$ cat src/rtl/vdp_arb_pkg.sv
// Shared types and helpers for the super-res VRAM arbiter.
// - slot_owner_t : who owns the current 4-clock VRAM slot
// - ret_entry_t  : one entry of the completion/return pipeline
// - lane_select  : picks byte lane [lane] out of a 32-bit word
// - lane_onehot  : write byte-enable for a byte address
package vdp_arb_pkg;

   typedef enum logic [1:0] {
      OWN_NONE    = 2'd0,
      OWN_DISPLAY = 2'd1,
      OWN_CPU     = 2'd2,
      OWN_CMD     = 2'd3
   } slot_owner_t;

   localparam int SLOT_LEN  = 4;
   localparam int SLOT_BITS = $clog2(SLOT_LEN);

   typedef struct packed {
      logic        valid;
      slot_owner_t owner;
      logic [1:0]  lane;
      logic        is_read;
   } ret_entry_t;

   function automatic logic [7:0] lane_select(input logic [31:0] word, input logic [1:0] lane);
      return word[8*lane +: 8];
   endfunction

   function automatic logic [3:0] lane_onehot(input logic [1:0] lane);
      return 4'b0001 << lane;
   endfunction

endpackage

$ cat src/rtl/vdp_arb_return_pipe.sv
// Completion pipeline for cpu/cmd accesses.
// Every issued cpu/cmd access enters stage 0. Writes complete out of stage 0
// (one clock after issue); reads ride to stage READ_LATENCY-1 and complete
// there, taking their byte from mem_rdata in that same cycle.
// Ports:
//   clk, reset                     - clock, synchronous active-high reset
//   issue_valid/owner/lane/read    - access issued this cycle
//   mem_rdata                      - read data from the SDRAM controller
//   cpu_ack/cpu_rdata              - CPU completion pulse and held read byte
//   cmd_ack/cmd_rdata              - command-engine completion and read byte
module vdp_arb_return_pipe
   import vdp_arb_pkg::*;
#(
   parameter int READ_LATENCY = 2
) (
   input  logic        clk,
   input  logic        reset,
   input  logic        issue_valid,
   input  slot_owner_t issue_owner,
   input  logic [1:0]  issue_lane,
   input  logic        issue_read,
   input  logic [31:0] mem_rdata,
   output logic        cpu_ack,
   output logic [7:0]  cpu_rdata,
   output logic        cmd_ack,
   output logic [7:0]  cmd_rdata
);

   ret_entry_t stage [READ_LATENCY];
   logic [7:0] cpu_rdata_q, cmd_rdata_q, rd_byte;
   logic       write_done, read_done, cpu_rd_now, cmd_rd_now;

   always_ff @(posedge clk) begin
      if (reset) begin
         for (int k = 0; k < READ_LATENCY; k++) stage[k] <= '0;
      end else begin
         stage[0] <= '{valid: issue_valid, owner: issue_owner,
                       lane: issue_lane, is_read: issue_read};
         // Writes have already completed out of stage 0; only reads travel on.
         for (int k = 1; k < READ_LATENCY; k++) begin
            stage[k]       <= stage[k-1];
            stage[k].valid <= stage[k-1].valid & stage[k-1].is_read;
         end
      end
   end

   always_comb begin
      write_done = stage[0].valid && !stage[0].is_read;
      read_done  = stage[READ_LATENCY-1].valid && stage[READ_LATENCY-1].is_read;
      rd_byte    = lane_select(mem_rdata, stage[READ_LATENCY-1].lane);
      cpu_rd_now = read_done && (stage[READ_LATENCY-1].owner == OWN_CPU);
      cmd_rd_now = read_done && (stage[READ_LATENCY-1].owner == OWN_CMD);
   end

   always_ff @(posedge clk) begin
      if (reset) begin
         cpu_rdata_q <= '0;
         cmd_rdata_q <= '0;
      end else begin
         if (cpu_rd_now) cpu_rdata_q <= rd_byte;
         if (cmd_rd_now) cmd_rdata_q <= rd_byte;
      end
   end

   // The read byte is visible in the ack cycle itself, then held.
   always_comb begin
      cpu_ack   = !reset && ((write_done && stage[0].owner == OWN_CPU) || cpu_rd_now);
      cmd_ack   = !reset && ((write_done && stage[0].owner == OWN_CMD) || cmd_rd_now);
      cpu_rdata = reset ? 8'h00 : (cpu_rd_now ? rd_byte : cpu_rdata_q);
      cmd_rdata = reset ? 8'h00 : (cmd_rd_now ? rd_byte : cmd_rdata_q);
   end

endmodule

$ cat src/rtl/vdp_super_vram_arbiter.sv
// Shares the single 32-bit VRAM/SDRAM port between display fetch, CPU,
// command engine and refresh using 4-clock slots aligned to cx[1:0]==0.
// Handshake: a requester raises req (with wr/addr/wdata stable) and holds it
// until its one-cycle ack; a request rising in a decision cycle is eligible
// immediately; dropping req after grant does not cancel the access.
// Ports:
//   clk, reset                   - clock, synchronous active-high reset
//   vdp_super, super_res_drawing - display fetch enable / window
//   cx, display_addr             - pixel column, next display word address
//   cpu_* / cmd_*                - byte-wide request ports
//   mem_*                        - command strobe and data to SDRAM controller
//   slot_owner                   - 0 none, 1 display, 2 cpu, 3 cmd
module vdp_super_vram_arbiter
   import vdp_arb_pkg::*;
#(
   parameter int READ_LATENCY = 2,
   parameter int REFRESH_X    = 720
) (
   input  logic        clk,
   input  logic        reset,
   input  logic        vdp_super,
   input  logic        super_res_drawing,
   input  logic [9:0]  cx,
   input  logic [17:0] display_addr,
   input  logic        cpu_req,
   input  logic        cpu_wr,
   input  logic [19:0] cpu_addr,
   input  logic [7:0]  cpu_wdata,
   output logic        cpu_ack,
   output logic [7:0]  cpu_rdata,
   input  logic        cmd_req,
   input  logic        cmd_wr,
   input  logic [19:0] cmd_addr,
   input  logic [7:0]  cmd_wdata,
   output logic        cmd_ack,
   output logic [7:0]  cmd_rdata,
   output logic        mem_valid,
   output logic        mem_refresh,
   output logic        mem_wr,
   output logic [17:0] mem_addr,
   output logic [3:0]  mem_be,
   output logic [31:0] mem_wdata,
   input  logic [31:0] mem_rdata,
   output logic [1:0]  slot_owner
);

   localparam logic [9:0] REFRESH_CX = 10'(REFRESH_X);

   logic        decision, refresh_slot, cpu_elig, cmd_elig, cpu_pend, cmd_pend;
   logic        issue_valid, issue_read;
   logic [1:0]  issue_lane;
   slot_owner_t grant, owner_q, rr_last;

   assign decision = (cx[SLOT_BITS-1:0] == '0) && !reset;
   // A requester with an access in flight sits out until its ack.
   assign cpu_elig = cpu_req && !cpu_pend;
   assign cmd_elig = cmd_req && !cmd_pend;

   always_comb begin
      grant        = OWN_NONE;
      refresh_slot = 1'b0;
      if (decision) begin
         if (cx == REFRESH_CX)                     refresh_slot = 1'b1;
         else if (vdp_super && super_res_drawing)  grant = OWN_DISPLAY;
         else if (cpu_elig && (!cmd_elig || rr_last == OWN_CMD)) grant = OWN_CPU;
         else if (cmd_elig)                        grant = OWN_CMD;
      end
   end

   always_comb begin
      mem_valid   = refresh_slot || (grant != OWN_NONE);
      mem_refresh = refresh_slot;
      mem_wr      = 1'b0;
      mem_addr    = '0;
      mem_be      = '0;
      mem_wdata   = '0;
      issue_valid = 1'b0;
      issue_read  = 1'b0;
      issue_lane  = '0;
      case (grant)
         OWN_DISPLAY: begin
            mem_addr = display_addr;
            mem_be   = 4'hF;
         end
         OWN_CPU: begin
            mem_wr      = cpu_wr;
            mem_addr    = cpu_addr[19:2];
            mem_be      = cpu_wr ? lane_onehot(cpu_addr[1:0]) : 4'hF;
            mem_wdata   = cpu_wr ? {4{cpu_wdata}} : 32'h0;
            issue_valid = 1'b1;
            issue_read  = !cpu_wr;
            issue_lane  = cpu_addr[1:0];
         end
         OWN_CMD: begin
            mem_wr      = cmd_wr;
            mem_addr    = cmd_addr[19:2];
            mem_be      = cmd_wr ? lane_onehot(cmd_addr[1:0]) : 4'hF;
            mem_wdata   = cmd_wr ? {4{cmd_wdata}} : 32'h0;
            issue_valid = 1'b1;
            issue_read  = !cmd_wr;
            issue_lane  = cmd_addr[1:0];
         end
         default: ;
      endcase
   end

   always_ff @(posedge clk) begin
      if (reset) begin
         owner_q  <= OWN_NONE;
         rr_last  <= OWN_CMD;
         cpu_pend <= 1'b0;
         cmd_pend <= 1'b0;
      end else begin
         if (decision) owner_q <= grant;
         if (grant == OWN_CPU || grant == OWN_CMD) rr_last <= grant;
         if (grant == OWN_CPU)  cpu_pend <= 1'b1;
         else if (cpu_ack)      cpu_pend <= 1'b0;
         if (grant == OWN_CMD)  cmd_pend <= 1'b1;
         else if (cmd_ack)      cmd_pend <= 1'b0;
      end
   end

   assign slot_owner = reset ? OWN_NONE : (decision ? grant : owner_q);

   vdp_arb_return_pipe #(.READ_LATENCY(READ_LATENCY)) u_ret (
      .clk         (clk),
      .reset       (reset),
      .issue_valid (issue_valid),
      .issue_owner (grant),
      .issue_lane  (issue_lane),
      .issue_read  (issue_read),
      .mem_rdata   (mem_rdata),
      .cpu_ack     (cpu_ack),
      .cpu_rdata   (cpu_rdata),
      .cmd_ack     (cmd_ack),
      .cmd_rdata   (cmd_rdata)
   );

endmodule

$ cat config.mk
export PLATFORM = asap7
export DESIGN_NAME = vdp_super_vram_arbiter
export DESIGN_NICKNAME = d
export VERILOG_FILES = /design/src/rtl/vdp_arb_pkg.sv /design/src/rtl/vdp_arb_return_pipe.sv /design/src/rtl/vdp_super_vram_arbiter.sv
export SDC_FILE = /design/constraint.sdc
export NUM_CORES = 1
export LEC_CHECK = 0
export ABC_CLOCK_PERIOD_IN_PS = 220
export BUFFER_PORTS_ARGS = -buffer_cell BUFx2_ASAP7_75t_R
export CAP_MARGIN = 40
export CORE_MARGIN = 1
export CORE_UTILIZATION = 25
export CORNER = BC
export DETAILED_ROUTE_END_ITERATION = 8
export GPL_ROUTABILITY_DRIVEN = 0
export GPL_TIMING_DRIVEN = 0
export PLACE_DENSITY = 0.6
export SLEW_MARGIN = 20
export SYNTH_ARGS = -nofsm -noshare
export SYNTH_HDL_FRONTEND = slang
export SYNTH_HIERARCHICAL = 1
export SYNTH_MINIMUM_KEEP_SIZE = 0
export SYNTH_SLANG_ARGS = --single-unit
$ cat constraint.sdc
# times in ps, capacitances in fF
create_clock -name clk -period 220 [get_ports clk]
set_input_delay 33 -clock clk [delete_from_list [all_inputs] [get_ports clk]]
set_output_delay 33 -clock clk [all_outputs]
set_load 10 [all_outputs]
$ cat asap7_excerpts/config.mk
# Some lines of asap7/config.mk
# A value set with ?= is a default, which the design's own settings replace.
export DONT_USE_CELLS          = *x1p*_ASAP7* *xp*_ASAP7*
export DONT_USE_CELLS          += SDF* ICG*
export MIN_ROUTING_LAYER       ?= M2
export MIN_CLK_ROUTING_LAYER   ?= M4
export MAX_ROUTING_LAYER       ?= M7
$ cat asap7_excerpts/tech.lef
# Some lines of asap7/lef/asap7_tech_1x_201209.lef
LAYER M2
  TYPE ROUTING ;
  DIRECTION HORIZONTAL ;
  WIDTH 0.018 ;
  PITCH 0.045 0.036 ;
END M2
LAYER M3
  TYPE ROUTING ;
  DIRECTION VERTICAL ;
  PITCH 0.036 ;
  WIDTH 0.018 ;
END M3
LAYER M4
  TYPE ROUTING ;
  DIRECTION HORIZONTAL ;
  PITCH 0.048 ;
  WIDTH 0.024 ;
END M4
LAYER M5
  TYPE ROUTING ;
  DIRECTION VERTICAL ;
  PITCH 0.048 ;
  WIDTH 0.024 ;
END M5
LAYER M6
  TYPE ROUTING ;
  DIRECTION HORIZONTAL ;
  PITCH 0.064 ;
  WIDTH 0.032 ;
END M6
LAYER M7
  TYPE ROUTING ;
  DIRECTION VERTICAL ;
  PITCH 0.064 ;
  WIDTH 0.032 ;
  TYPE ROUTING ;
  DIRECTION VERTICAL ;
END M7
# Some lines of asap7/lef/asap7sc7p5t_28_R_1x_220121a.lef
SITE asap7sc7p5t
  CLASS CORE ;
  SIZE 0.054 BY 0.270 ;
END asap7sc7p5t
$ cat asap7_excerpts/setRC.tcl
# Some lines of asap7/setRC.tcl
# kohm/um and fF/um, for estimates until the routed wires are extracted.
set_layer_rc -layer M2 -resistance 4.62311E-02 -capacitance 1.84542E-01
set_layer_rc -layer M3 -resistance 3.63251E-02 -capacitance 1.53955E-01
set_layer_rc -layer M4 -resistance 2.03083E-02 -capacitance 1.89434E-01
set_layer_rc -layer M5 -resistance 1.93005E-02 -capacitance 1.71593E-01
set_layer_rc -layer M6 -resistance 1.18619E-02 -capacitance 1.76146E-01
set_layer_rc -layer M7 -resistance 1.25311E-02 -capacitance 1.47030E-01
set_wire_rc -signal -resistance 3.23151E-02 -capacitance 1.73323E-01
set_wire_rc -clock -resistance 5.13971E-02 -capacitance 1.44549E-01
$ cat asap7_excerpts/cells.lib
/* Parts of the Liberty data used for synthesis and timing (excerpt, values as in the source).
   Cells: for some kinds of gate, the type with the most total area after synthesis (run 1). Some
   cells of the worst setup path after synthesis (run 1) are included. Some of that path's arcs have
   their delay table, with only the index points near the path's slews and loads. Where several
   tables fit an arc's edges, the slowest sets its delay; tables that set no delay on this path are
   left out. Further tables are examples, with their first few index points only. All files have the
   units and conditions of the first. Everything else is left out. */
/* asap7/lib/NLDM/asap7sc7p5t_AO_RVT_FF_nldm_211120.lib.gz */
library (asap7sc7p5t_AO_RVT_FF_nldm_211120) {
  delay_model : table_lookup;
  capacitive_load_unit (1,ff);
  leakage_power_unit : "1pW";
  time_unit : "1ps";
  voltage_unit : "1V";
  nom_temperature : 0;
  nom_voltage : 0.77;
  operating_conditions (PVT_0P77V_0C) {
    process : 1;
    temperature : 0;
    voltage : 0.77;
  }
  lu_table_template (delay_template_7x7_x1) {
    variable_1 : input_net_transition;
    variable_2 : total_output_net_capacitance;
  }
  cell (AO211x2_ASAP7_75t_R) {
    area : 0.23328;
    leakage_power () {
      value : 124.736;
    }
    pin (Y) {
      direction : output;
      function : "(A1 * A2) + (B) + (C)";
      max_capacitance : 92.16;
    }
    pin (A1) {
      direction : input;
      capacitance : 0.99904;
    }
    pin (A2) {
      direction : input;
      capacitance : 0.946684;
    }
    pin (B) {
      direction : input;
      capacitance : 0.903784;
    }
    pin (C) {
      direction : input;
      capacitance : 0.944065;
    }
  }
  cell (AO32x1_ASAP7_75t_R) {
    area : 0.11664;
    pin (Y) {
      direction : output;
      function : "(A1 * A2 * A3) + (B1 * B2)";
      max_capacitance : 46.08;
      timing () {
        related_pin : "A3";
        timing_sense : positive_unate;
        timing_type : combinational;
        when : "(A1 * A2 * B1 * !B2)";
        cell_fall (delay_template_7x7_x1) {
          index_1 ("10, 20, 40");
          index_2 ("5.76, 11.52, 23.04, 46.08");
          values ( \
            "36.8245, 50.4345, 77.1681, 130.447", \
            "39.2396, 52.8307, 79.5636, 132.841", \
            "43.5279, 57.1283, 83.8606, 137.139" \
          );
        }
      }
    }
    pin (A1) {
      direction : input;
      capacitance : 0.555933;
    }
    pin (A2) {
      direction : input;
      capacitance : 0.469737;
    }
    pin (A3) {
      direction : input;
      capacitance : 0.517448;
    }
    pin (B1) {
      direction : input;
      capacitance : 0.485909;
    }
    pin (B2) {
      direction : input;
      capacitance : 0.443089;
    }
  }
}
/* asap7/lib/NLDM/asap7sc7p5t_INVBUF_RVT_FF_nldm_220122.lib.gz */
library (asap7sc7p5t_INVBUF_RVT_FF_nldm_211120) {
  lu_table_template (delay_template_7x7_x1) {
    variable_1 : input_net_transition;
    variable_2 : total_output_net_capacitance;
  }
  cell (BUFx2_ASAP7_75t_R) {
    area : 0.0729;
    leakage_power () {
      value : 86.9786;
    }
    pin (Y) {
      direction : output;
      function : "A";
      max_capacitance : 92.16;
    }
    pin (A) {
      direction : input;
      capacitance : 0.577042;
    }
  }
  cell (BUFx4f_ASAP7_75t_R) {
    area : 0.11664;
    pin (Y) {
      direction : output;
      function : "A";
      max_capacitance : 184.32;
      timing () {
        related_pin : "A";
        timing_sense : positive_unate;
        timing_type : combinational;
        cell_fall (delay_template_7x7_x1) {
          index_1 ("10, 20");
          index_2 ("2.88, 5.76, 11.52");
          values ( \
            "14.5053, 16.6978, 20.4654", \
            "17.5658, 19.7144, 23.497" \
          );
        }
      }
    }
    pin (A) {
      direction : input;
      capacitance : 1.08995;
    }
  }
  cell (BUFx6f_ASAP7_75t_R) {
    area : 0.1458;
    pin (Y) {
      direction : output;
      function : "A";
      max_capacitance : 184.32;
      timing () {
        related_pin : "A";
        timing_sense : positive_unate;
        timing_type : combinational;
        cell_fall (delay_template_7x7_x1) {
          index_1 ("5, 10, 20");
          index_2 ("2.88, 5.76");
          values ( \
            "11.6621, 13.293", \
            "13.3651, 14.9841", \
            "16.4406, 18.0847" \
          );
        }
      }
    }
    pin (A) {
      direction : input;
      capacitance : 1.33316;
    }
  }
}
/* asap7/lib/NLDM/asap7sc7p5t_OA_RVT_FF_nldm_211120.lib.gz */
library (asap7sc7p5t_OA_RVT_FF_nldm_211120) {
  lu_table_template (delay_template_7x7_x1) {
    variable_1 : input_net_transition;
    variable_2 : total_output_net_capacitance;
  }
  cell (OA211x2_ASAP7_75t_R) {
    area : 0.11664;
    pin (Y) {
      direction : output;
      function : "(A1 * B * C) + (A2 * B * C)";
      max_capacitance : 92.16;
      timing () {
        related_pin : "B";
        timing_sense : positive_unate;
        timing_type : combinational;
        when : "(A1 * A2 * C)";
        cell_fall (delay_template_7x7_x1) {
          index_1 ("5, 10");
          index_2 ("1.44, 2.88");
          values ( \
            "25.5709, 28.4498", \
            "27.1545, 30.0301" \
          );
        }
      }
    }
    pin (A1) {
      direction : input;
      capacitance : 0.541166;
    }
    pin (A2) {
      direction : input;
      capacitance : 0.570419;
    }
    pin (B) {
      direction : input;
      capacitance : 0.437017;
    }
    pin (C) {
      direction : input;
      capacitance : 0.447261;
    }
  }
}
/* asap7/lib/NLDM/asap7sc7p5t_SIMPLE_RVT_FF_nldm_211120.lib.gz */
library (asap7sc7p5t_SIMPLE_RVT_FF_nldm_250407) {
  lu_table_template (delay_template_7x7) {
    variable_1 : input_net_transition;
    variable_2 : total_output_net_capacitance;
  }
  cell (AND2x2_ASAP7_75t_R) {
    area : 0.08748;
    cell_leakage_power : 91.3895;
    leakage_power () {
      value : 91.3895;
    }
    pin (Y) {
      direction : output;
      function : "(A * B)";
      max_capacitance : 92.16;
    }
    pin (A) {
      direction : input;
      capacitance : 0.565527;
    }
    pin (B) {
      direction : input;
      capacitance : 0.577011;
    }
  }
  cell (AND2x4_ASAP7_75t_R) {
    area : 0.1458;
    pin (Y) {
      direction : output;
      function : "(A * B)";
      max_capacitance : 184.32;
      timing () {
        related_pin : "B";
        timing_sense : positive_unate;
        timing_type : combinational;
        cell_fall (delay_template_7x7) {
          index_1 ("5, 10");
          index_2 ("5.76, 11.52, 23.04");
          values ( \
            "15.6306, 19.4285, 26.3921", \
            "17.2763, 21.0805, 28.056" \
          );
        }
      }
    }
    pin (A) {
      direction : input;
      capacitance : 1.12829;
    }
    pin (B) {
      direction : input;
      capacitance : 1.0873;
    }
  }
}
/* asap7/lib/NLDM/asap7sc7p5t_SEQ_RVT_FF_nldm_220123.lib */
library (asap7sc7p5t_SEQ_RVT_FF_nldm_220123) {
  lu_table_template (delay_template_7x7) {
    variable_1 : input_net_transition;
    variable_2 : total_output_net_capacitance;
  }
  power_lut_template (passive_power_template_7x1) {
    variable_1 : input_transition_time;
  }
  cell (DFFHQNx1_ASAP7_75t_R) {
    area : 0.2916;
    leakage_power () {
      value : 150.698;
    }
    pin (QN) {
      direction : output;
      function : "IQN";
      max_capacitance : 46.08;
      timing () {
        related_pin : "CLK";
        timing_sense : non_unate;
        timing_type : rising_edge;
        cell_fall (delay_template_7x7) {
          index_1 ("5, 10");
          index_2 ("0.72, 1.44, 2.88, 5.76");
          values ( \
            "32.221, 35.789, 41.5655, 50.4255", \
            "33.746, 37.3171, 43.095, 51.954" \
          );
        }
      }
    }
    pin (CLK) {
      direction : input;
      capacitance : 0.52201;
      internal_power () {
        when : "(!D * !QN)";
        fall_power (passive_power_template_7x1) {
          index_1 ("5, 10");
          values ( \
            "0.729938, 0.724046" \
          );
        }
      }
    }
    pin (D) {
      direction : input;
      capacitance : 0.62135;
    }
    ff (IQN,IQNN) {
      clocked_on : "CLK";
      next_state : "!D";
    }
  }
}
======== After elaboration in Yosys (flattened, before gate mapping) ========
Memory sizes are Yosys's and may differ from the RTL's.
Cells that the tools add are included.
word-level totals
  output and inout bits ................... 77
  bits in registers ....................... 22
  input bits .............................. 124
  logic and storage cells ................. 87
  memories kept ........................... 1
  bits in writable memories ............... 12
operators by class
  equal/unequal tests ..................... 9
  muxes and demuxes ....................... 34
  shift-type cells ........................ 3
  reduce and logical (&&, ||, !) cells .... 30
  bitwise operators ....................... 4
memory list
  name         depth  bits a word  read ports  clocked after Yosys merged registers in  wr ports  RTL line                   text
  u_ret.stage  2      6            2           0                                        2         vdp_arb_return_pipe.sv:29  ret_entry_t stage [READ_LATENCY];
operator list
  operator                                              count
  2-to-1 mux 32 bit                                     2
  one-hot mux 32 bit (2 select lines)                   1
  one-hot mux 18 bit (3 select lines)                   1
  2-to-1 mux 8 bit                                      4
  indexed part select 32 x 6 -> 8 bit                   1
  equality test 2 bit (second input constant)           7
  2-to-1 mux 2 bit                                      7
  logical AND 1 bit                                     13
  2-to-1 mux 6 bit                                      2
  one-hot mux 4 bit (3 select lines)                    1
  2-to-1 mux 1 bit                                      11
  equality test 10 bit (second input constant)          1
  2-to-1 mux 4 bit                                      2
  << shifter 1 x 2 -> 4 bit (first input constant)      2
  zero test 1 bit                                       7
  nonzero test 2 bit                                    3
  logical OR 1 bit                                      5
  one-hot mux 1 bit (2 select lines)                    2
  one-hot mux 2 bit (2 select lines)                    1
  bitwise OR 1 bit                                      3
  equality test 2 x 1 -> 1 bit (second input constant)  1
  zero test 2 bit                                       1
  OR reduction 2 bit                                    1
  AND 1 bit                                             1

======== Depth between registers and ports, before layout ========
Gate-level depths: netlist (run 1).
  depth after elaboration ................. 13
  gate-level depth with buffers ........... 7
  depth with buffers taken out ............ 5

======== Cells and area by module ========
Netlist (run 1), hierarchy kept.
modules (own cells, without submodules)
  module                  cells each  times used  seq. area each (µm²)  area an instance (µm²)
  vdp_arb_return_pipe     127         1           8.165                 19.246
  vdp_super_vram_arbiter  128         1           1.750                 14.857

======== Worst setup path before layout (run 1) ========
No wires, ideal clock.
  path kind ............................... reg2out
  start ................................... register cpu_pend
  end ..................................... output mem_wdata[10]
  arrival time ............................ 223.9 ps
  required time ........................... 187.0 ps
  slack ................................... -36.9 ps
  buffers on the path ..................... 3
  stages on the path, launching flop included .. 8
  cells stage by stage .................... DFFHQNx1 -> AND2x4 -> OA211x2 -> BUFx6f -> AND2x4 -> BUFx4f -> AO32x1 -> BUFx2
on the way
  longest elaborated chain between the ends .. 9
  elaborated cells on any way between the ends .. 10
  those cells by class .................... 2 x eq/ne; 5 x mux; 3 x reduce/logical
RTL lines
  item                                     RTL line                       text
  start, declared                          vdp_super_vram_arbiter.sv:49   logic decision, refresh_slot, cpu_elig, cmd_elig, cpu_pend, cmd_pend;
  start signal, assigned                   vdp_super_vram_arbiter.sv:111  cpu_pend <= 1'b0;
  start signal, assigned                   vdp_super_vram_arbiter.sv:116  if (grant == OWN_CPU) cpu_pend <= 1'b1;
  start signal, assigned                   vdp_super_vram_arbiter.sv:117  else if (cpu_ack) cpu_pend <= 1'b0;
  zero test 1 bit (*)                      vdp_super_vram_arbiter.sv:56   assign cpu_elig = cpu_req && !cpu_pend;
  logical AND 1 bit (*)                    vdp_super_vram_arbiter.sv:56
  logical AND 1 bit (*)                    vdp_super_vram_arbiter.sv:65   else if (cpu_elig && (!cmd_elig || rr_last == OWN_CMD)) grant = OWN_CPU;
  2-to-1 mux 2 bit (*)                     vdp_super_vram_arbiter.sv:65
  2-to-1 mux 2 bit (*)                     vdp_super_vram_arbiter.sv:64   else if (vdp_super && super_res_drawing) grant = OWN_DISPLAY;
  2-to-1 mux 2 bit (*)                     vdp_super_vram_arbiter.sv:63   if (cx == REFRESH_CX) refresh_slot = 1'b1;
  2-to-1 mux 2 bit (*)                     vdp_super_vram_arbiter.sv:62   if (decision) begin
  equality test 2 bit                      vdp_super_vram_arbiter.sv:80   case (grant)
  one-hot mux 32 bit (2 select lines) (*)  vdp_super_vram_arbiter.sv:80
  end, declared                            vdp_super_vram_arbiter.sv:42   output logic [31:0] mem_wdata,
Every way passes the cells marked *; elsewhere a longest branch is shown, timed or not.

======== Final worst setup path (run 1) ========
  start ................................... register cpu_pend
  end ..................................... output mem_wdata[16]
Same word-level chain as after synthesis.

======== The excerpt's cells in the synthesized netlist (run 1) ========
cells by type
  library cell      count  area (µm²)
  DFFHQNx1          34     9.914
  AO211x2           16     3.732
  AO32x1            30     3.499
  AND2x2            25     2.187
  BUFx2             27     1.968
  AND2x4            5      0.729
  BUFx6f            3      0.437
  BUFx4f            2      0.233
  OA211x2           1      0.117
  other types (23)  112    11.285
  total             255    34.103

======== Cell delays on the worst setup path before layout (run 1) ========
No wires, ideal clock.
start of the path
  path kind ............................... reg2out
  clock arrival at the launching flip-flop .. 0.0 ps
arc by arc
  library cell  arc      transitions  input transition (ps)  load (fF)  cell delay (ps)  arrival at the output (ps)
  DFFHQNx1      CLK->QN  rise->fall   0.0                    2.61       39.0             39.0
  AND2x4        A->Y     fall->fall   23.4                   2.59       19.9             58.9
  OA211x2       B->Y     fall->fall   7.2                    1.33       26.0             84.9
  BUFx6f        A->Y     fall->fall   11.0                   4.49       14.6             99.5
  AND2x4        B->Y     fall->fall   7.3                    8.31       18.1             117.5
  BUFx4f        A->Y     fall->fall   13.7                   5.36       17.5             135.1
  AO32x1        A3->Y    fall->fall   10.1                   11.73      51.0             186.0
  BUFx2         A->Y     fall->fall   60.5                   10.00      37.9             223.9
at the end point
  arrival time ............................ 223.9 ps
  required time ........................... 187.0 ps
  slack ................................... -36.9 ps

==> results of run 1 <==
==> power by group through the flow <==
stage                     registers [W]  clock network (W)   logic, W
final                          0.000236           0.000152   0.000202
after CTS                      0.000236           0.000156   0.000198
after global placement         0.000245                  0   0.000165
after detailed placement       0.000245                  0   0.000167
after floorplan                0.000245                  0  0.0000965
after global routing           0.000236           0.000164   0.000208
==> cells by family (layout without fill, tap and decap cells) <==
kind of cell           Yosys count  count (layout)  share of synthesized area, %
and+or+nand+nor                 64              65                         17.96
AOI/OAI and AO/OA               88              88                         38.52
DFF                             34              34                         29.07
buffers and inverters           69             304                         14.45
==> how the worst max path moves through the flow <==
stage / start / to / slack [ps] / cells after the start
after CTS: cpu_pend / mem_wdata[11] / -47 / 7
after global routing: cpu_pend / mem_wdata[16] / -51 / 7
after floorplan: cpu_pend / mem_wdata[10] / -14 / 7
after global placement: reset / mem_wdata[22] / -36 / 8
after detailed placement: reset / mem_wdata[13] / -36 / 8
final: cpu_pend / mem_wdata[16] / -45 / 7
==> through the flow <==
stage | setup slack, ps | total power [W] | hold slack, ps | setup TNS (ps) | utilization, %
after floorplan | -14.10 | 0.0003417 | 32.84 | -338.3 | -
after global placement | -35.97 | 0.0004108 | 33.03 | -1277 | 40.22
after detailed placement | -35.74 | 0.0004120 | 33.34 | -1283 | 40.22
after CTS | -46.83 | 0.0005905 | 15.26 | -2254 | 48.91
after global routing | -51.25 | 0.0006079 | 15.63 | -2673 | 49.91
final | -45.34 | 0.0005905 | 15.54 | -2209 | 49.91
==> sequential cells by signal, indices dropped and copies added, names as in the netlist <==
register           flops
u_ret/stage           12
u_ret/cmd_rdata_q      8
u_ret/cpu_rdata_q      8
owner_q                2
rr_last                2
cmd_pend               1
cpu_pend               1
==> synth_stat cells (5+ instances only) <==
library cell	instances
INVx1	29
AND2x4	5
AO222x2	18
OA21x2	6
AO211x2	16
AO32x1	30
BUFx2	27
OR3x1	5
NOR2x1	15
AND2x2	25
AO21x1	5
DFFHQNx1	34
==> per-layer routing <==
metal | vias up | GRT usage [%] | wire, um
M6 | 0 | 0 | 0
M2 | 1767 | 14.37 | 395
M1 | 1409 | - | -
M4 | 65 | 7.813 | 262
M3 | 347 | 15.34 | 538
M5 | 0 | 2.569 | 62
M7 | - | 0 | 0
==> final cells by class <==
class                           count  area (um2)
Buffer                             36       5.307
Clock buffer                        5      0.5103
Clock inverter                      3      0.2479
Fill cell                         593       65.95
Inverter                           31       1.443
Multi-Input combinational cell    153       20.65
Sequential cell                    34       9.914
Tap cell                           84       2.449
Timing Repair Buffer              229       25.19
==> what timing repair did <==
item | 4_1_cts | 5_1_grt
endpoints found under the setup margin | 74 | 75
cloned | 6 | 0
gates resized for setup | 249 | 16
hold buffers | 0 | 0
pin swaps | 38 | 28
endpoints found under the hold margin | 0 | 0
setup buffers | 18 | 8
==> results.md, run 1 <==
- Status: finished with violations
- Failing checks: setup timing
- CP Launch Type: flip-flop
- Wire length of the first global-routing pass: 1870 um
- Drt via density: ~6.2
- Synth Warn #: 33
- Final Instance Area: ~66 um2
- Initial Utilization: 25.90%
- PortBufs: 199
- Cell Pwr Density: between 8000 and 9000 nW/um2
- Clk pwr share: about a quarter
- Worst path slowest cell: DFFHQNx1
- Post-synth top area cell: DFFHQNx1
- WL/cell: between 2 and 2.5 um
- Cts bufs inserted: 5
- Final setup viols: between 70 and 80
- Tcrit/Tclk final: 120.6%
- Clk root buf: BUFx4
- Asr flop ratio synth: 0%
- Synth cell types: 32
- GR Util All Layers: 8.105%
- Fin. Hold Viols: 0
- Layout area overhead: 92.69%
- Share of layout cells above drive strength 1: 73.73%
- Commonest non-fill, non-tap cell in the layout: BUFx2
- Worst Reg2Reg Path Length in Cells: 7
- H-tree depth: 2
- CP bufs+invs: 3
- Via count: about 3,600
- Area of the mapped netlist: around 34 um2
- # DRC: 0
- Seq/Total Area, Yosys: around 29%
- Post-DRT Antenna Nets: 0
- Setup ws final: -45.34 ps
- Largest net degree at the start of global routing: 13
- Most used DFF post-synth: DFFHQNx1
- Max transition margin: a little over four fifths
- Commonest non-fill, non-tap cells in the layout: BUFx2, BUFx6f, DFFHQNx1
- Syn nets: approximately 380
- Top post-synthesis cells by area: DFFHQNx1, AO211x2, AO32x1, AO222x2, AND2x2
- Flop pwr share: about two fifths
- CP Capture Type: output pin
- Max Freq: between 3000 and 4000 MHz
- Ant diodes: 0
- Worst Hold Path EP: rr_last[1]
- Reg2reg start: cpu_pend
- Setup slack, reg-to-reg: 45 ps
- Pleak: 58.07 nW
- P_int: 0.0004082 W
- Min Tclk post-route: approximately 270 ps
- Placed cell area: roughly 53 um2
- Synth Instances: 255
- Final max-slew violation count: 0
- Starting DRT DRC Count: 72
- R2r endpoint: u_ret/stage[0][0]
- Worst Tran Pin Value: 49.39 ps
- FF+latch count, synth: 34
- Max Clock Skew: between 2 and 2.5 ps
- DP Cell Count: around 540
- Kind of cell adding the most delay to the critical path: compound AO/OA/AOI/OAI gates
- Hold depth: 2
- Critical path class: flip-flop to output pin
- CTS tree: built
- WP data arrival: ~230 ps
- Critical-path cell list: AND2x4 > OA211x2 > AND2x4 > BUFx6f > AO32x2 > BUFx6f > BUFx12f
- Switching Share: between 30% and 40%
- Max Cap Viol: 0
- Syn Area/Cell: around 0.13 um2
- Core ar.: 131.7 um2
- Clk sinks: 34
- Vias in the first global route: 3,758
- IO Pins: 201
- Final WL: 1259 um
- Die footprint: approximately 190 um2
- Die Wd: roughly 14 um
- Max incr delay on CP: 42 ps
- Top-area cell type share of the netlist area: 29.07%
- Hold Path Class: input port to flip-flop
- Unrepaired setup endpoints after global routing: yes
- Worst-skew pair later-pin latency: approximately 41 ps
- Worst path required time: about 190 ps
- First-pass DRT Iterations: 6
- Finished Layout Cells: ~580
- Peak VDD IR: 0.003632 V
- Hold path startpoint: reset
- Combinational share of power: between 30 and 40%
- CP Max Fanout: 5
- P_sw: 0.0001823 W
- Die Ht: 13.68 um
- Final HPWL DP: ~980 um
- Nets: 614
- # rows: 42
- Total congestion overflow: 0
- Clock Path Buffers: 2
- Clock slew at reported path FFs: ~18 ps
Power figures use the tool's default switching activity.
==> inputs of run 2 (changes only) <==
--- a/config.mk
+++ b/config.mk
@@ -8,6 +8,7 @@
 export ABC_CLOCK_PERIOD_IN_PS = 220
 export BUFFER_PORTS_ARGS = -buffer_cell BUFx2_ASAP7_75t_R
 export CAP_MARGIN = 40
+export CORE_ASPECT_RATIO = 1.5
 export CORE_MARGIN = 1
 export CORE_UTILIZATION = 25
 export CORNER = BC
==> run 2 against run 1 <==
Compared with the run above:
- the flow still finishes with violations (setup timing)
- die area up 0.52%
- global-route usage shrank 0.087 points
- first-iteration DRC count decreased by 33%
- clock skew up 0.18 ps
- clock-buffer cell count up 3
- final cell count grew 3.0%
- hold slack better by 0.55 ps
- worst setup slack worse by 1.2 ps
- non-clock buffer count shrank 2
- critical path type unchanged
- clock power grew 57%
- total power is 15% higher
- utilization increased by 0.21 points
==> results.md, run 2 (synthesized netlist as in run 1, its figures left out) <==
- CTS tree: built
- Worst-skew pair later-pin latency: 42 ps (about the same)
- # fillers: 598 (+0.84%)
- M2 WL: 372 um (-5.8%)
- Hold path startpoint: reset
- CP Launch Type: flip-flop
- Initial Utilization: 25.56% (-0.35 points)
- Final Util: 50.12% (+0.21 points)
- Final max-slew violation count: 0 (unchanged)
- Final Power: 0.0006769 W (+15%)
- Max Cap Viol: 0 (unchanged)
- CP Capture Type: output pin
- Worst Hold Path EP: rr_last[0]
- Register area: 9.914 um2 (unchanged)
- Fin. Hold Viols: 0 (unchanged)
- Commonest non-fill, non-tap cell in the layout: BUFx2
- Setup slack, reg-to-reg: 30 ps (-15 ps)
- Die Ht: 16.30 um (+19%)
- Share of layout cells above drive strength 1: 73.57% (-0.16 points)
- First-pass DRT Iterations: 3 (-3)
- GR Util All Layers: 8.018% (-0.087 points)
- Failing checks: setup timing
- DR WL M3: 626 um (+16%)
- Hold Path Class: input port to flip-flop
- Max Freq: 3751 MHz (-0.46%)
- Final setup viols: 74 (+1.4%)
- Top reg by flops: u_ret/stage
- Worst path required time: 187 ps (about the same)
- Peak VDD IR: 0.005358 V (+48%)
- Clk sinks: 34 (unchanged)
- Top Registers: u_ret/stage: 12 flops, u_ret/cmd_rdata_q: 8 flops, u_ret/cpu_rdata_q: 8 flops
- Reg2reg start: cpu_pend
- Final WL: 1281 um (+1.7%)
- Die footprint: 188.1 um2 (+0.52%)
- Clock slew at reported path FFs: 17 ps (about the same)
- WL/cell: 2.164 um (-1.2%)
- Pleak: 58.70 nW (+1.1%)
- Clk root buf: BUFx4
- Max reg flops: 12 (unchanged)
- Post-DRT Antenna Nets: 0 (unchanged)
- Wire length of the first global-routing pass: 1907 um (+2.0%)
- Layout area overhead: 96.11%
- WP data arrival: 234 ps (about the same)
- # rows: 52 (+24%)
- Drt via density: 6.024 (-3.5%)
- Vias in the first global route: 3,737 (-0.56%)
- Min Tclk post-route: 266.6 ps (+1.236 ps)
- Largest net degree at the start of global routing: 12 (-1)
- Die Wd: 11.54 um (-16%)
- R2r endpoint: u_ret/stage[0][1]
- Max transition margin: 84.86% (+0.29 points)
- Worst Tran Pin Value: 48.46 ps (-0.9228 ps)
- Clock Path Buffers: 2 (unchanged)
- Ant diodes: 0 (unchanged)
- Via count: 3,566 (-0.61%)
- CP Max Fanout: 5 (unchanged)
- Starting DRT DRC Count: 48 (-33%)
- Unrepaired setup endpoints after global routing: yes
- IO Pins: 201 (unchanged)
- Hold depth: 2 (unchanged)
- # DRC: 0 (unchanged)
- Worst Reg2Reg Path Length in Cells: 8 (+1)
- DP Cell Count: 558 (+3.7%)
- Tcrit/Tclk final: 121.2% (+0.56 points)
- Core ar.: 133.4 um2 (+1.4%)
- DR WL M4: 224 um (-15%)
- PortBufs: 199 (unchanged)
- Setup ws final: -46.57 ps (-1.237 ps)
- Max Clock Skew: 2.291 ps (+0.1764 ps)
- Post-route setup TNS: -2327 ps (-118.4 ps)
- Final HPWL DP: 993.5 um (+1.0%)
- H-tree depth: 2 (unchanged)
- Finished Layout Cells: 592 (+3.0%)
- Cell Pwr Density: 10,120 nW/um2 (+13%)
- Cts bufs inserted: 5 (unchanged)
- Area of the multi-input gates: 20.32 um2 (-1.6%)
- Nets: 611 (-0.49%)
- Total congestion overflow: 0 (unchanged)
- Critical path class: flip-flop to output pin
- Commonest non-fill, non-tap cells in the layout: BUFx2, BUFx6f, DFFHQNx1
- Status: finished with violations
run 2: worst max path at each step:
| stage | endpoint | from | depth (start not counted) |
|---|---|---|---|
| 3_3_place_gp | mem_wdata[17] | reset | 8 |
| 5_1_grt | mem_wdata[23] | cpu_pend | 7 |
| 2_1_floorplan | mem_wdata[10] | cpu_pend | 7 |
| 3_5_place_dp | mem_wdata[25] | reset | 8 |
| 4_1_cts | mem_wdata[25] | cpu_pend | 7 |
| 6_report | mem_wdata[25] | cpu_pend | 7 |
run 2: through the flow:
step / worst slack, ps / cell area [um2] / hold WS, ps
after floorplan: -14.10 / 36.00 / 32.84
after global routing: -52.34 / 66.88 / 15.77
final: -46.57 / 66.88 / 16.09
after CTS: -52.47 / 65.70 / 15.05
after detailed placement: -37.29 / 53.54 / 33.04
after global placement: -37.12 / 53.54 / 33.21
run 2: routing by layer:
| metal | part of all wire [%] | global-route usage [%] |
|---|---|---|
| M2 | 29 | 12.29 |
| M3 | 49 | 17.04 |
| M4 | 17 | 7.250 |
| M5 | 4.4 | 2.666 |
| M6 | 0 | 0 |
| M7 | 0 | 0 |
run 2: what timing repair did:
action,CTS,global route
endpoints found under the setup margin,74,74
setup buffers,19,4
resized for setup,263,16
gates cloned,2,3
pin swaps,33,38
hold buffers,0,0
run 2: power by group:
group / switching (W) / total, W / leakage (nW) / internal (W)
Combinational: 0.0000916 / 0.000202 / 52.0 / 0.000110
Sequential: 0.00000147 / 0.000237 / 5.53 / 0.000235
Clock: 0.0000826 / 0.000239 / 1.15 / 0.000156
run 2: worst max-delay path: stages, from the launching register on:
cell	delay, ps
DFFHQNx1	45
AND2x4	19
OA211x2	27
AND2x4	19
BUFx6f	14
AO32x2	33
BUFx6f	17
BUFx12f	13
run 2: cell type report:
cell class	instances	share of cell area, %
plain buffers	36	7.935
multi-input cells	152	30.39
flip-flops and latches	34	14.82
clock buffers	8	1.940
repair buffers	227	38.22
well taps	104	4.535
inverters	31	2.158
==> inputs of run 3 (changes only) <==
--- a/config.mk
+++ b/config.mk
@@ -5,17 +5,16 @@
 export SDC_FILE = /design/constraint.sdc
 export NUM_CORES = 1
 export LEC_CHECK = 0
-export ABC_CLOCK_PERIOD_IN_PS = 220
 export BUFFER_PORTS_ARGS = -buffer_cell BUFx2_ASAP7_75t_R
 export CAP_MARGIN = 40
 export CORE_ASPECT_RATIO = 1.5
 export CORE_MARGIN = 1
-export CORE_UTILIZATION = 25
+export CORE_UTILIZATION = 40
 export CORNER = BC
 export DETAILED_ROUTE_END_ITERATION = 8
 export GPL_ROUTABILITY_DRIVEN = 0
 export GPL_TIMING_DRIVEN = 0
-export PLACE_DENSITY = 0.6
+export PLACE_DENSITY = 0.83
 export SLEW_MARGIN = 20
 export SYNTH_ARGS = -nofsm -noshare
 export SYNTH_HDL_FRONTEND = slang
==> run 3 against run 2 <==
Compared with the run above:
- sequential power about the same
- register-to-register slack worse by 2 ps
- clock-buffer cell count unchanged
- critical path type unchanged
- utilization rose by 30 points
- global-route usage up 5.3 points
- final cell count is 3.7% lower
- clock skew rose by 0.30 ps
- worst setup slack lost 3.3 ps
- clock power barely moved
- final area down 0.48%
- the run still ends with setup timing unresolved
==> results.md, run 3 (synthesized netlist as in run 1, its figures left out) <==
- CTS hold repair buffers: 0 (unchanged)
- Via count: 3,892 (+9.1%)
- GR Util All Layers: 13.30% (+5.3 points)
- Final Instance Area: 66.56 um2 (-0.48%)
- Unrepaired setup endpoints after global routing: yes
- Critical-path cell list: AND2x4 > OA211x2 > AND2x4 > BUFx6f > AO32x2 > BUFx6f > BUFx12f
- PortBufs: 199 (unchanged)
- Placed cell area: 52.90 um2 (-1.2%)
- Commonest non-fill, non-tap cells in the layout: BUFx2, BUFx6f, DFFHQNx1
- Max reg flops: 12 (unchanged)
- Register area: 9.914 um2 (unchanged)
- Worst-skew pair later-pin latency: 41 ps (about the same)
- Core ar.: 83.09 um2 (-38%)
- Largest net degree at the start of global routing: 12 (unchanged)
- Max transition margin: 85.33% (+0.47 points)
- # fillers: 257 (-57%)
- Vias in the first global route: 3,953 (+5.8%)
- Worst Tran Pin Value: 46.96 ps (-1.508 ps)
- Die Wd: 9.539 um (-17%)
- Status: finished with violations
- Clock Path Buffers: 2 (unchanged)
- # DRC: 0 (unchanged)
- DP Cell Count: 536 (-3.9%)
- First-pass DRT Iterations: 4 (+1)
- Peak VDD IR: 0.004839 V (-9.7%)
- Starting DRT DRC Count: 91 (+90%)
- Drt via density: 6.828 (+13%)
- Top Registers: u_ret/stage: 12 flops, u_ret/cmd_rdata_q: 8 flops, u_ret/cpu_rdata_q: 8 flops
- Wire length of the first global-routing pass: 2079 um (+9.0%)
- Worst path slowest cell: DFFHQNx1
- P_sw: 0.0001804 W (+2.7%)
- Failing checks: setup timing
- Initial Utilization: 41.04% (+15 points)
- WP data arrival: 237 ps (+3 ps)
- DR WL M4: 250 um (+12%)
- Max incr delay on CP: 45 ps (about the same)
- Final max-slew violation count: 0 (unchanged)
- CP Launch Type: flip-flop
- Cts bufs inserted: 5 (unchanged)
- WL/cell: 2.639 um (+22%)
- Final WL: 1504 um (+17%)
- Min Tclk post-route: 269.8 ps (+3.263 ps)
- Clock slew at reported path FFs: 17 ps (about the same)
- Top reg by flops: u_ret/stage
- Die footprint: 127.0 um2 (-33%)
- Die Ht: 13.31 um (-18%)
- CP Max Fanout: 6 (+1)
- DP Worst Slack: -35.29 ps (+2.002 ps)
- IO Pins: 201 (unchanged)
- Kind of cell adding the most delay to the critical path: compound AO/OA/AOI/OAI gates
- H-tree depth: 2 (unchanged)
- Final setup viols: 74 (unchanged)
- Clk root buf: BUFx4
- Clk sinks: 34 (unchanged)
- Layout area overhead: 95.17%
- Finished Layout Cells: 570 (-3.7%)
- CP bufs+invs: 3 (unchanged)
- Fin. Hold Viols: 0 (unchanged)
- Hold Path Class: input port to flip-flop
- Worst path required time: 187 ps (about the same)
- Flop pwr share: 34.7% (-0.3 points)
- Share of layout cells above drive strength 1: 73.36% (-0.20 points)
- Setup ws final: -49.84 ps (-3.263 ps)
- Commonest non-fill, non-tap cell in the layout: BUFx2
- Nets: 611 (unchanged)
- Setup slack, reg-to-reg: 29 ps (-2 ps)
- CTS tree: built
- Area of the multi-input gates: 20.48 um2 (+0.79%)
- Max Cap Viol: 0 (unchanged)
- P_int: 0.0005021 W (+0.18%)
- Pleak: 59.51 nW (+1.4%)
- Combinational share of power: 30.3% (+0.5 points)
- Clk pwr share: 35.0% (-0.2 points)
- DR WL M3: 775 um (+24%)
- Final HPWL DP: 954.3 um (-3.9%)
- Switching Share: 26.43% (+0.47 points)
- Cell Pwr Density: 10,250 nW/um2 (+1.3%)
- M2 WL: 362 um (-2.7%)
- Max Freq: 3706 MHz (-1.2%)
- CP Capture Type: output pin
- # rows: 41 (-21%)
- Ant diodes: 0 (unchanged)
- Max Clock Skew: 2.594 ps (+0.3031 ps)
- Post-DRT Antenna Nets: 0 (unchanged)
- Critical path class: flip-flop to output pin
- Tcrit/Tclk final: 122.7% (+1.5 points)
- Total congestion overflow: 0 (unchanged)
run 3: cell types whose count changed in the layout (fill, tap and decap cells not counted):
cell     delta
BUFx2       -1
BUFx12f     +1
AND2x4      +3
BUFx6f      -4
BUFx4f      +7
OR4x2       -1
BUFx3       -3
AND2x2      -3
OR4x1       +1
run 3: timing repair:
action | 4_1_cts | 5_1_grt
gates resized for setup | 257 | 24
endpoints found under the setup margin | 74 | 75
setup buffers | 19 | 6
endpoints found under the hold margin | 0 | 0
pin swaps | 32 | 42
gates cloned | 3 | 1
run 3: metrics by stage:
step                 power, W  util [%]  TNS (ps)  hold slack, ps
floorplan           0.0003417         -    -338.3           32.84
global placement    0.0004091     63.66     -1215           33.16
detailed placement  0.0004111     63.66     -1235           33.60
CTS                 0.0006703     78.10     -2344           15.92
global route        0.0006931     80.10     -2756           15.88
finish              0.0006825     80.10     -2478           16.70
run 3: final timing paths:
| check | startpoint | endpoint | cells past startpoint |
|---|---|---|---|
| max | cpu_pend | mem_wdata[10] | 7 |
| min | reset | rr_last[0] | 2 |
| max reg2reg | cpu_pend | u_ret/stage[0][2] | 8 |
| min reg2reg | u_ret/stage[0][1] | u_ret/stage[1][1] | 1 |
run 3: metal layers:
layer | global-route usage (%) | share of wire, % | vias up
M3 | 29.42 | 52 | 425
M4 | 10.53 | 17 | 121
M5 | 5.894 | 7.8 | 0
M6 | 0 | 0 | 0
M1 | - | - | 1402
M7 | 0 | 0 | -
M2 | 19.15 | 24 | 1944
run 3: layout make-up:
class                      instances  share of cell area [%]
tap                               82                   3.593
sequential                        34                   14.90
multi-input combinational        152                   30.78
buffer                            36                   7.974
clock buffer                       8                   1.950
inverter                          31                   2.169
timing repair buffer             227                   38.64
run 3: power groups by stage:
stage	logic (W)	registers [W]	clock network, W
floorplan	0.0000965	0.000245	0
global placement	0.000164	0.000245	0
detailed placement	0.000166	0.000245	0
CTS	0.000195	0.000237	0.000238
global route	0.000211	0.000237	0.000246
finish	0.000207	0.000237	0.000239
run 3: worst reg2reg max path: cells and delay by family (launching register included):
family / cells / stage delay, ps
DFF: 1 / 46
buffers and inverters: 3 / 45
and+or+nand+nor: 3 / 59
AOI/OAI and AO/OA: 2 / 38
